<file path="config.mk">
export PLATFORM = asap7
export DESIGN_NAME = uart_rx
export DESIGN_NICKNAME = d
export VERILOG_FILES = /design/src/rtl/uart_rx.sv
export SDC_FILE = /design/constraint.sdc
export NUM_CORES = 1
export LEC_CHECK = 0
export BUFFER_PORTS_ARGS = -buffer_cell BUFx2_ASAP7_75t_R
export CELL_PAD_IN_SITES_DETAIL_PLACEMENT = 0
export CELL_PAD_IN_SITES_GLOBAL_PLACEMENT = 1
export CORE_MARGIN = 1.5
export CORE_UTILIZATION = 30
export CORNER = BC
export DETAILED_ROUTE_END_ITERATION = 16
export PLACE_DENSITY = 0.55
export SLEW_MARGIN = 20
export SYNTH_ARGS = -nofsm -noshare
export SYNTH_HDL_FRONTEND = slang
export SYNTH_SLANG_ARGS = --single-unit
</file>
<file path="constraint.sdc">
# times in ps, capacitances in fF
create_clock -name clk -period 390 [get_ports clk]
set_clock_uncertainty 5 [all_clocks]
set_input_delay 78 -clock clk [delete_from_list [all_inputs] [get_ports clk]]
set_output_delay 78 -clock clk [all_outputs]
set_load 1 [all_outputs]
</file>
<file path="src/rtl/uart_rx.sv">
// 8N1 UART receiver: 2-flop synchronizer, mid-bit sampling at a fixed
// clocks-per-bit ratio, one-entry valid/ready holding register.
module uart_rx #(
  parameter int CLKS_PER_BIT = 16
) (
  input  logic       clk,
  input  logic       rst_n,
  input  logic       rx_serial,
  output logic [7:0] rx_data,
  output logic       rx_valid,
  input  logic       rx_ready,
  output logic       rx_frame_err,
  output logic       rx_overrun
);

  localparam int CW = $clog2(CLKS_PER_BIT);
  localparam logic [CW-1:0] BIT_LAST  = CW'(CLKS_PER_BIT - 1);
  localparam logic [CW-1:0] HALF_LAST = CW'((CLKS_PER_BIT / 2) - 1);

  localparam logic [1:0] ST_IDLE  = 2'd0;
  localparam logic [1:0] ST_START = 2'd1;
  localparam logic [1:0] ST_DATA  = 2'd2;
  localparam logic [1:0] ST_STOP  = 2'd3;

  logic          sync1_r;
  logic          sync2_r;
  logic          prev_r;
  logic [1:0]    state_r;
  logic [CW-1:0] cnt_r;
  logic [2:0]    idx_r;
  logic [7:0]    shift_r;

  logic fall_s;
  logic half_done_s;
  logic bit_done_s;
  logic load_s;
  logic ovr_s;
  logic ferr_s;

  // Line synchronizer and edge history; all idle-high after reset.
  always_ff @(posedge clk or negedge rst_n) begin
    if (!rst_n) begin
      sync1_r <= 1'b1;
      sync2_r <= 1'b1;
      prev_r  <= 1'b1;
    end else begin
      sync1_r <= rx_serial;
      sync2_r <= sync1_r;
      prev_r  <= sync2_r;
    end
  end

  // Sample strobes and stop-bit outcome decode.
  always_comb begin
    fall_s      = !sync2_r && prev_r;
    half_done_s = (cnt_r == HALF_LAST);
    bit_done_s  = (cnt_r == BIT_LAST);
    load_s      = 1'b0;
    ovr_s       = 1'b0;
    ferr_s      = 1'b0;
    if ((state_r == ST_STOP) && bit_done_s) begin
      if (sync2_r) begin
        if (!rx_valid || rx_ready) begin
          load_s = 1'b1;
        end else begin
          ovr_s = 1'b1;
        end
      end else begin
        ferr_s = 1'b1;
      end
    end else begin
      load_s = 1'b0;
    end
  end

  // Frame state machine: start-bit qualify, data shift, stop sample.
  always_ff @(posedge clk or negedge rst_n) begin
    if (!rst_n) begin
      state_r <= ST_IDLE;
      cnt_r   <= '0;
      idx_r   <= 3'd0;
      shift_r <= 8'h00;
    end else begin
      case (state_r)
        ST_IDLE: begin
          cnt_r <= '0;
          idx_r <= 3'd0;
          if (fall_s) begin
            state_r <= ST_START;
          end
        end
        ST_START: begin
          if (half_done_s) begin
            cnt_r   <= '0;
            idx_r   <= 3'd0;
            // A start bit that is high again at mid-bit was a glitch.
            state_r <= sync2_r ? ST_IDLE : ST_DATA;
          end else begin
            cnt_r <= cnt_r + 1'b1;
          end
        end
        ST_DATA: begin
          if (bit_done_s) begin
            cnt_r   <= '0;
            shift_r <= {sync2_r, shift_r[7:1]};
            idx_r   <= idx_r + 3'd1;
            if (idx_r == 3'd7) begin
              state_r <= ST_STOP;
            end
          end else begin
            cnt_r <= cnt_r + 1'b1;
          end
        end
        ST_STOP: begin
          if (bit_done_s) begin
            cnt_r   <= '0;
            state_r <= ST_IDLE;
          end else begin
            cnt_r <= cnt_r + 1'b1;
          end
        end
        default: begin
          state_r <= ST_IDLE;
          cnt_r   <= '0;
          idx_r   <= 3'd0;
        end
      endcase
    end
  end

  // Holding register and one-cycle error pulses.
  always_ff @(posedge clk or negedge rst_n) begin
    if (!rst_n) begin
      rx_data      <= 8'h00;
      rx_valid     <= 1'b0;
      rx_frame_err <= 1'b0;
      rx_overrun   <= 1'b0;
    end else begin
      rx_frame_err <= ferr_s;
      rx_overrun   <= ovr_s;
      if (load_s) begin
        rx_data  <= shift_r;
        rx_valid <= 1'b1;
      end else if (rx_ready) begin
        rx_valid <= 1'b0;
      end
    end
  end

endmodule

</file>
==> flow_metrics.tcl, run 1 <==
set metrics [dict create \
    outcome "finished clean" \
    hpwl_um 219.7 \
    cts_setup_buffers 0 \
    drt_first_iter_violations 52 \
    clk_pin_slew_ps 22 \
    yosys.area_share.adder_pct 0 \
    synth_comb_area_leader "simple AND/OR/NAND/NOR gates" \
    power_uw 390.9 \
    cap_violations 0 \
    slew_headroom_pct 65.13 \
    stdcell_area_um2 24.83 \
    worst_pin_slew_ps 111.6 \
    drc 0 \
    clk_latency_ps 37 \
    critPathBufInv 0 \
    final_cells 245 \
    fin_util_pct 37.10 \
    path_cells "OR4x1, OR4x1, AO21x1, NAND2x1, OA21x2" \
    max_stage_delay_ps 58 \
    cts_resized 0 \
    max_freq_mhz 4048 \
    multi_input_area_um2 6.984 \
    fp.dieH_um 11.29 \
    required_ps 409 \
    critical-path-slowest-cell "DFFASRHQNx1" \
    grt_pass1_wl_um 532 \
    place_area_um2 24.09 \
    path_class "register to register" \
    synth_seq_area_share_pct 56.96 \
    via_per_inst 5.139 \
    arrival_ps 266 \
    num_rows 30 \
    grt_pass1_vias 1197 \
    finalCriticalPeriod_ps 247.0 \
    routedWlPerCell_um 1.318 \
    endpoint_kind "register" \
    rsz0062_at_grt "no" \
    yosysUniqueCellTypes 18 \
    totalWireLength_um 323 \
    ios 15 \
    tns_ps 0 \
    numCtsBuffers 5 \
    startpoint_type "register" \
    p_leak_uw 0.01130 \
    dr.pass1.iters 2 \
    num_antenna_cells 0 \
    die_width_um 11.29 \
    hold_viol_final 0 \
    htreeDepth 2 \
    worst_path_dominant_cell_family "simple AND/OR/NAND/NOR gates" \
    synth_compound_area_share_pct 15.41 \
    clock_sinks 31 \
    area_delta_synth_final_pct 20.35 \
    dp_cells 237 \
    ys_ff_latch 31 \
    fillCellCount 364 \
    setup_viol_count_final 0 \
    core_um2 66.92 \
    root_buffer "BUFx2" \
    synth_xor_area_share_pct 0.7774 \
    syn_inst 138 \
    synthSimpleGateAreaFrac_pct 17.67 \
    period_share_pct 63.35 \
    drive_above_1_share_pct 28.11 \
    hold_buffers 0 \
    syn-cell-area_um2 20.63 \
    cts_tree "built" \
    worstPathMaxFanout 16 \
    start_util_pct 30.83 \
    min_path_type "register to register" \
    portBuffers 14 \
    critical_path.most_common_cell "OR4x1" \
    die_area_um2 127.5 \
    grt_max_degree 32 \
    grt-ovfl-total 0 \
    vdd_drop_max_v 0.002309 \
    gp_congestion 0.4901 \
    grt_use_total_pct 3.348 \
    slew_violations 0 \
    synth_warnings 1 \
    clockBufferDepth 2 \
    power_density_mw_per_mm2 15740 \
    syn_area_per_cell_um2 0.1495 \
    seq_area_um2 11.75 \
    fin_nets 188 \
    detail-route-antenna-nets 0 \
    vias 1259 \
]
-- Yosys cell counts, drive strengths merged --
master	count	area [um^2]
XOR2	1	0.1604
OR4	4	0.4082
OR3	3	0.2624
AND2	5	0.4374
OAI21	4	0.4666
DFFASRHQN	31	11.75
OR2	2	0.1750
NAND2	20	1.750
OA211	2	0.2333
INV	28	1.225
OA21	20	2.041
NOR2	2	0.1750
AO21	5	0.4374
BUF	5	0.6269
AND3	5	0.4374
TIEHI	1	0.04374
-- power breakdown --
group	switching [uW]	leakage (uW)	internal, uW
Clock	41.0	0.000533	40.9
Combinational	55.1	0.00750	78.2
Sequential	38.0	0.00326	138
Total	134	0.0113	257
-- per-stage QoR --
step           worst slack (ps)  hold slack [ps]
5_1_grt                   134.7            28.09
3_3_place_gp              149.0            26.28
6_report                  143.0            26.95
2_1_floorplan             171.0            25.83
4_1_cts                   141.3            27.22
3_5_place_dp              146.6            26.79
-- cell families (layout without fill, tap and decap cells) --
logic type,after synthesis,count (layout)
other cells,1,31
compound gates,31,31
flops,31,31
xor+xnor,1,1
simple gates,41,41
buf+inv,33,50
-- cell type report --
cell class | instances | area share (%)
clock buffer | 8 | 2.995
inverter | 28 | 4.932
multi-input combinational | 73 | 28.13
sequential | 31 | 47.33
tap | 60 | 7.046
tie | 31 | 5.461
timing repair buffer | 14 | 4.110
-- state kept, by name (all words and copies together), names as in the netlist --
register	flops
cnt_r	4
idx_r	3
prev_r	1
rx_data	8
rx_frame_err	1
rx_overrun	1
rx_valid	1
shift_r	8
state_r	2
sync1_r	1
sync2_r	1
-- layout by cell type, fill, tap and decap left out, drive strengths merged --
cell	instances
DFFASRHQN	31
TIEHI	31
INV	28
BUF	22
NAND2	20
OA21	20
AND3	5
AND2	5
AO21	5
OAI21	4
OR4	4
OR3	3
NOR2	2
OR2	2
OA211	2
XOR2	1
-- layer usage --
metal / track usage, % / wire (um)
M6: 0 / 0
M3: 6.676 / 160
M2: 6.954 / 134
M7: 0 / 0
M4: 1.670 / 21
M5: 1.029 / 6
-- path summary, 6_finish.rpt --
kind	from	to	slack, ps	cells past startpoint
worst max-delay path	cnt_r[0]	rx_data[7]	143	5
worst min-delay path	sync1_r	sync2_r	27	1
worst max register to register	cnt_r[0]	rx_data[7]	143	5
worst min register to register	sync1_r	sync2_r	27	1
max in group asynchronous	rst_n	prev_r	281	1
min in group asynchronous	rst_n	idx_r[1]	50	1
Power figures use the tool's default switching activity.
==> run 2, diff against run 1 <==
--- a/config.mk
+++ b/config.mk
@@ -5,6 +5,7 @@
 export SDC_FILE = /design/constraint.sdc
 export NUM_CORES = 1
 export LEC_CHECK = 0
+export ABC_AREA = 1
 export BUFFER_PORTS_ARGS = -buffer_cell BUFx2_ASAP7_75t_R
 export CELL_PAD_IN_SITES_DETAIL_PLACEMENT = 0
 export CELL_PAD_IN_SITES_GLOBAL_PLACEMENT = 1
@@ -12,7 +13,7 @@
 export CORE_UTILIZATION = 30
 export CORNER = BC
 export DETAILED_ROUTE_END_ITERATION = 16
-export PLACE_DENSITY = 0.55
+export PLACE_DENSITY = 0.54
 export SLEW_MARGIN = 20
 export SYNTH_ARGS = -nofsm -noshare
 export SYNTH_HDL_FRONTEND = slang
==> constraint.sdc (replaced) <==
# times in ps, capacitances in fF
create_clock -name clk -period 253 [get_ports clk]
set_clock_uncertainty 5 [all_clocks]
set_input_delay 50.6 -clock clk [delete_from_list [all_inputs] [get_ports clk]]
set_output_delay 50.6 -clock clk [all_outputs]
set_load 1 [all_outputs]
==> flow_metrics.tcl, run 2 <==
set metrics [dict create \
    vdd_drop_max_v 0.004152 \
    finalCriticalPeriod_ps 183.9 \
    startpoint_type "register" \
    die_width_um 11.84 \
    start_util_pct 30.85 \
    whs_path_depth 1 \
    grtUsagem2_pct 7.794 \
    worst_pin_slew_ps 103.6 \
    vias 1433 \
    period_share_pct 72.71 \
    cp.depth 5 \
    fin_util_pct 36.92 \
    power_density_mw_per_mm2 17690 \
    syn_inst 158 \
    synth_seq_area_share_pct 50.09 \
    fp.dieH_um 11.84 \
    totalWireLength_um 382 \
    drt_first_iter_violations 32 \
    gp_congestion 0.4914 \
    cts_resized 0 \
    num_rows 32 \
    hold_viol_final 0 \
    clk_latency_ps 38 \
    rr_worst_depth 5 \
    critical-path-slowest-cell "DFFASRHQNx1" \
    grt_max_degree 32 \
    synth_top_area_share_pct 50.09 \
    p_leak_uw 0.01379 \
    synth.most_common_cell "DFFASRHQNx1" \
    synthTopCellsByArea "DFFASRHQNx1 (50%), NOR2x2 (6.8%), AND3x1 (6.7%)" \
    slew_violations 0 \
    seq_area_um2 11.75 \
    ios 15 \
    max_freq_mhz 5436 \
    num_antenna_cells 0 \
    arrival_ps 204 \
    m3_usage_pct 7.236 \
    yosysUniqueCellTypes 22 \
    path_cells "NOR2x2, NAND2x2, NOR2x2, NAND2x2, AO21x2" \
    gr-usage-m4_pct 1.591 \
    grt_pass1_vias 1363 \
    area_delta_synth_final_pct 19.70 \
    outcome "finished clean" \
    ff2ff_setup_slack_ps 69 \
    place_area_um2 27.32 \
    multi_input_area_um2 9.944 \
    syn_area_per_cell_um2 0.1485 \
    root_buffer "BUFx2" \
    post-place-ws_ps 68.23 \
    die_area_um2 140.2 \
    reg2reg_from "cnt_r[0]" \
    setup_slack_ps 69.05 \
    core_um2 76.05 \
    largest_registers "rx_data x8, shift_r x8, cnt_r x4" \
    worstPathMaxFanout 11 \
    cap_violations 0 \
    critPathBufInv 0 \
    clk_pin_slew_ps 23 \
    synth_ff_type "DFFASRHQNx1" \
    hpwl_um 285.8 \
    portBuffers 14 \
    clock_sinks 31 \
    synth_warnings 1 \
    yosys.area.top_type "DFFASRHQNx1" \
    htreeDepth 2 \
    drive_above_1_share_pct 26.57 \
    path_class "register to register" \
    hold-path-endpoint "sync1_r" \
    syn-cell-area_um2 23.46 \
    synthArstFlopShare_pct 100.0 \
    routedWlPerCell_um 1.410 \
    grt-ovfl-total 0 \
    drc 0 \
    required_ps 273 \
    max_stage_delay_ps 59 \
    synthTopCellsByCount "DFFASRHQNx1 (31), INVx1 (26), AND3x1 (18)" \
    fillCellCount 372 \
    final_cell_mix "DFFASRHQNx1 (31), TIEHIx1 (31), INVx1 (26)" \
    slew_headroom_pct 67.63 \
    ys_ff_latch 31 \
    numCtsBuffers 5 \
    reg2reg_to "shift_r[1]" \
    endpoint_kind "register" \
    worst_path_dominant_cell_family "simple AND/OR/NAND/NOR gates" \
    setup_viol_count_final 0 \
    dr.pass1.iters 2 \
    cts_setup_buffers 0 \
    clockBufferDepth 2 \
    hold_buffers 0 \
    stdcell_area_um2 28.08 \
    grt_pass1_wl_um 649 \
    rsz0062_at_grt "no" \
    cts_tree "built" \
    tns_ps 0 \
    min_path_type "input port to register" \
    via_per_inst 5.288 \
    detail-route-antenna-nets 0 \
    grt_use_total_pct 3.643 \
    hp-start "rx_serial" \
    fin_nets 210 \
    top_usage_layer "M2" \
]
==> run 2: cell count changes after synthesis, sizes merged, moves of 3 or more <==
cell,change
NOR2,+17
OA21,-9
OR3,-3
OAI21,+4
AND3,+13
AOI21,+7
OR4,-3
==> run 2: how the worst max path moves through the flow <==
stage                       endpoint       start
final                     shift_r[1]    cnt_r[0]
after global routing      shift_r[1]    cnt_r[0]
after floorplan           shift_r[7]  state_r[1]
after global placement    rx_data[1]    rx_ready
after detailed placement  rx_data[3]    rx_ready
after CTS                 shift_r[0]    cnt_r[0]
==> run 2: through the flow <==
stage | cells | hold WS, ps | total power, uW
after floorplan | 188 | 19.81 | 358.2
after global placement | 263 | 26.19 | 373.4
after detailed placement | 263 | 26.55 | 372.4
after CTS | 271 | 2.831 | 500.8
after global routing | 271 | 1.784 | 515.7
final | 271 | 4.717 | 496.7
==> run 2: logic make-up after synthesis <==
family / count (synthesis) / share of synthesized area [%]
AOI/OAI and AO/OA: 31 / 14.17
buffers and inverters: 32 / 7.334
DFF: 31 / 50.09
other: 1 / 0.1865
and+or+nand+nor: 63 / 28.22
==> run 2: cell type report <==
type                       count  area share, %
clock buffer                   7          2.388
clock inverter                 1         0.3115
inverter                      29          4.932
multi-input combinational     94          35.41
sequential                    31          41.85
tap                           64          6.646
tie                           31          4.829
timing repair buffer          14          3.634
==> run 2: worst reg2reg max path, stage by stage (launching register included) <==
cell and delay (ps):
DFFASRHQNx1 59, NOR2x2 18, NAND2x2 16, NOR2x2 20, NAND2x2 31, AO21x2 23
==> run 2: per-layer routing <==
layer  vias to the layer above  wire (um)
M1                         559          -
M2                         814        156
M3                          46        189
M4                          14         26
M5                           0          9
M6                           0          0
M7                           -          0
==> run 2: power breakdown <==
part	internal, uW	total, uW	switching [uW]
combinational	60.9	169	108
clock	60.7	128	67.4
sequential	159	199	40.1
==> run 3, diff against run 2 <==
==> constraint.sdc (replaced) <==
# times in ps, capacitances in fF
create_clock -name clk -period 170 [get_ports clk]
set_clock_uncertainty 5 [all_clocks]
set_input_delay 34 -clock clk [delete_from_list [all_inputs] [get_ports clk]]
set_output_delay 34 -clock clk [all_outputs]
set_load 1 [all_outputs]
==> flow_metrics.tcl, run 3 (synthesis gave the netlist of run 2 again) <==
set metrics [dict create \
    portBuffers 14 \
    htreeDepth 2 \
    path_class "register to register" \
    arrival_ps 186 \
    core_um2 76.05 \
    stdcell_area_um2 30.08 \
    fillCellCount 393 \
    fp.dieH_um 11.84 \
    vias 1465 \
    hold_viol_final 0 \
    root_buffer "BUFx2" \
    power_density_mw_per_mm2 26800 \
    max_freq_mhz 5981 \
    numCtsBuffers 5 \
    seq_area_um2 11.75 \
    clk_pin_slew_ps 22 \
    die_width_um 11.84 \
    via_per_inst 5.017 \
    outcome "finished clean" \
    drt_first_iter_violations 24 \
    fin_nets 231 \
    final_cell_mix "DFFASRHQNx1 (31), TIEHIx1 (31), INVx1 (26)" \
    cap_violations 0 \
    p_leak_uw 0.01600 \
    clockBufferDepth 2 \
    clk_latency_ps 37 \
    slew_headroom_pct 65.88 \
    min_path_type "input port to asynchronous set/reset pin" \
    gp_congestion 0.5017 \
    grt_max_degree 32 \
    grt_use_total_pct 3.703 \
    power_uw 806.0 \
    required_ps 189 \
    largest_registers "rx_data x8, shift_r x8, cnt_r x4" \
    finalCriticalPeriod_ps 167.2 \
    dr_wl_m4_um 23 \
    worst_pin_slew_ps 109.2 \
    clock_sinks 31 \
    dr.pass1.iters 3 \
    grt_pass1_vias 1487 \
    drive_above_1_share_pct 33.77 \
    area_delta_synth_final_pct 28.22 \
    num_antenna_cells 0 \
    ios 15 \
    num_rows 32 \
    startpoint_type "register" \
    slew_violations 0 \
    grt-ovfl-total 0 \
    max_stage_delay_ps 55 \
    endpoint_kind "register" \
    route.m3.wl_um 202 \
    detail-route-antenna-nets 0 \
    routedWlPerCell_um 1.284 \
    post-place-ws_ps 1.886 \
    cts_tree "built" \
    worstPathMaxFanout 8 \
    path_cells "NOR2x2, NAND2x2, NOR2x2, NAND2x2, OA21x2" \
    top_layer_used "M5" \
    period_share_pct 98.35 \
    setup_viol_count_final 0 \
    hpwl_um 293.7 \
    wl_m2_um 140 \
    critical-path-slowest-cell "DFFASRHQNx1" \
    place_area_um2 28.69 \
    start_util_pct 30.85 \
    totalWireLength_um 375 \
    drc 0 \
    setup_slack_ps 2.802 \
    die_area_um2 140.2 \
    grt_pass1_wl_um 657 \
    multi_input_area_um2 10.00 \
    vdd_drop_max_v 0.005033 \
    rsz0062_at_grt "yes" \
]
-- run 3: cell count changes in the layout (fill, tap and decap cells not counted), sizes merged --
cell	change
BUF	+22
INV	-1
-- run 3: stage by stage --
| step | setup TNS, ps | instances | hold slack [ps] | util [%] |
|---|---|---|---|---|
| 2_1_floorplan | -1.263 | 188 | 3.208 | - |
| 3_5_place_dp | 0 | 278 | 26.36 | 37.73 |
| 6_report | 0 | 292 | 5.530 | 39.55 |
| 5_1_grt | -26.27 | 292 | 7.056 | 39.55 |
| 3_3_place_gp | 0 | 278 | 26.11 | 37.73 |
| 4_1_cts | 0 | 289 | 7.399 | 39.01 |
-- run 3: timing repair --
item / CTS / global route
hold endpoints to repair: 1 / 0
hold buffers: 2 / 0
setup buffers: 1 / 3
pin swaps: 0 / 10
resized for setup: 0 / 4
endpoints found under the setup margin: 5 / 20
-- run 3: power breakdown --
group          leakage (uW)  total (uW)  internal (uW)  switching (uW)
clock network      0.000533         185           93.9            91.1
logic                0.0120         342            146             196
registers           0.00346         279            237            41.5
-- run 3: area by class of cell --
| type | count | area share (%) |
|---|---|---|
| Clock buffer | 8 | 2.472 |
| Inverter | 29 | 4.605 |
| Multi-Input combinational cell | 94 | 33.25 |
| Sequential cell | 31 | 39.07 |
| Tap cell | 64 | 6.205 |
| Tie cell | 31 | 4.508 |
| Timing Repair Buffer | 35 | 9.889 |
-- run 3: layer usage --
layer | vias to the layer above | track usage (%)
M7 | - | 0
M6 | 0 | 0
M5 | 0 | 1.282
M4 | 15 | 1.418
M3 | 35 | 8.030
M2 | 814 | 7.237
M1 | 601 | -
-- run 3: critical path, delay by kind of cell, from the launching register on --
family / cells / cell delay (ps)
compound gates: 1 / 20
flops: 1 / 55
simple gates: 4 / 72
-- run 3: path summary, 6_finish.rpt --
kind                            slack, ps          to  depth (start not counted)  startpoint
worst max-delay path                    3  shift_r[0]                          5    cnt_r[0]
worst min-delay path                    6    idx_r[0]                          1       rst_n
worst max register to register          3  shift_r[0]                          5    cnt_r[0]
worst min register to register         26     sync2_r                          1     sync1_r
max in group asynchronous             109      prev_r                          1       rst_n
min in group clk                       11  rx_overrun                          3    rx_ready
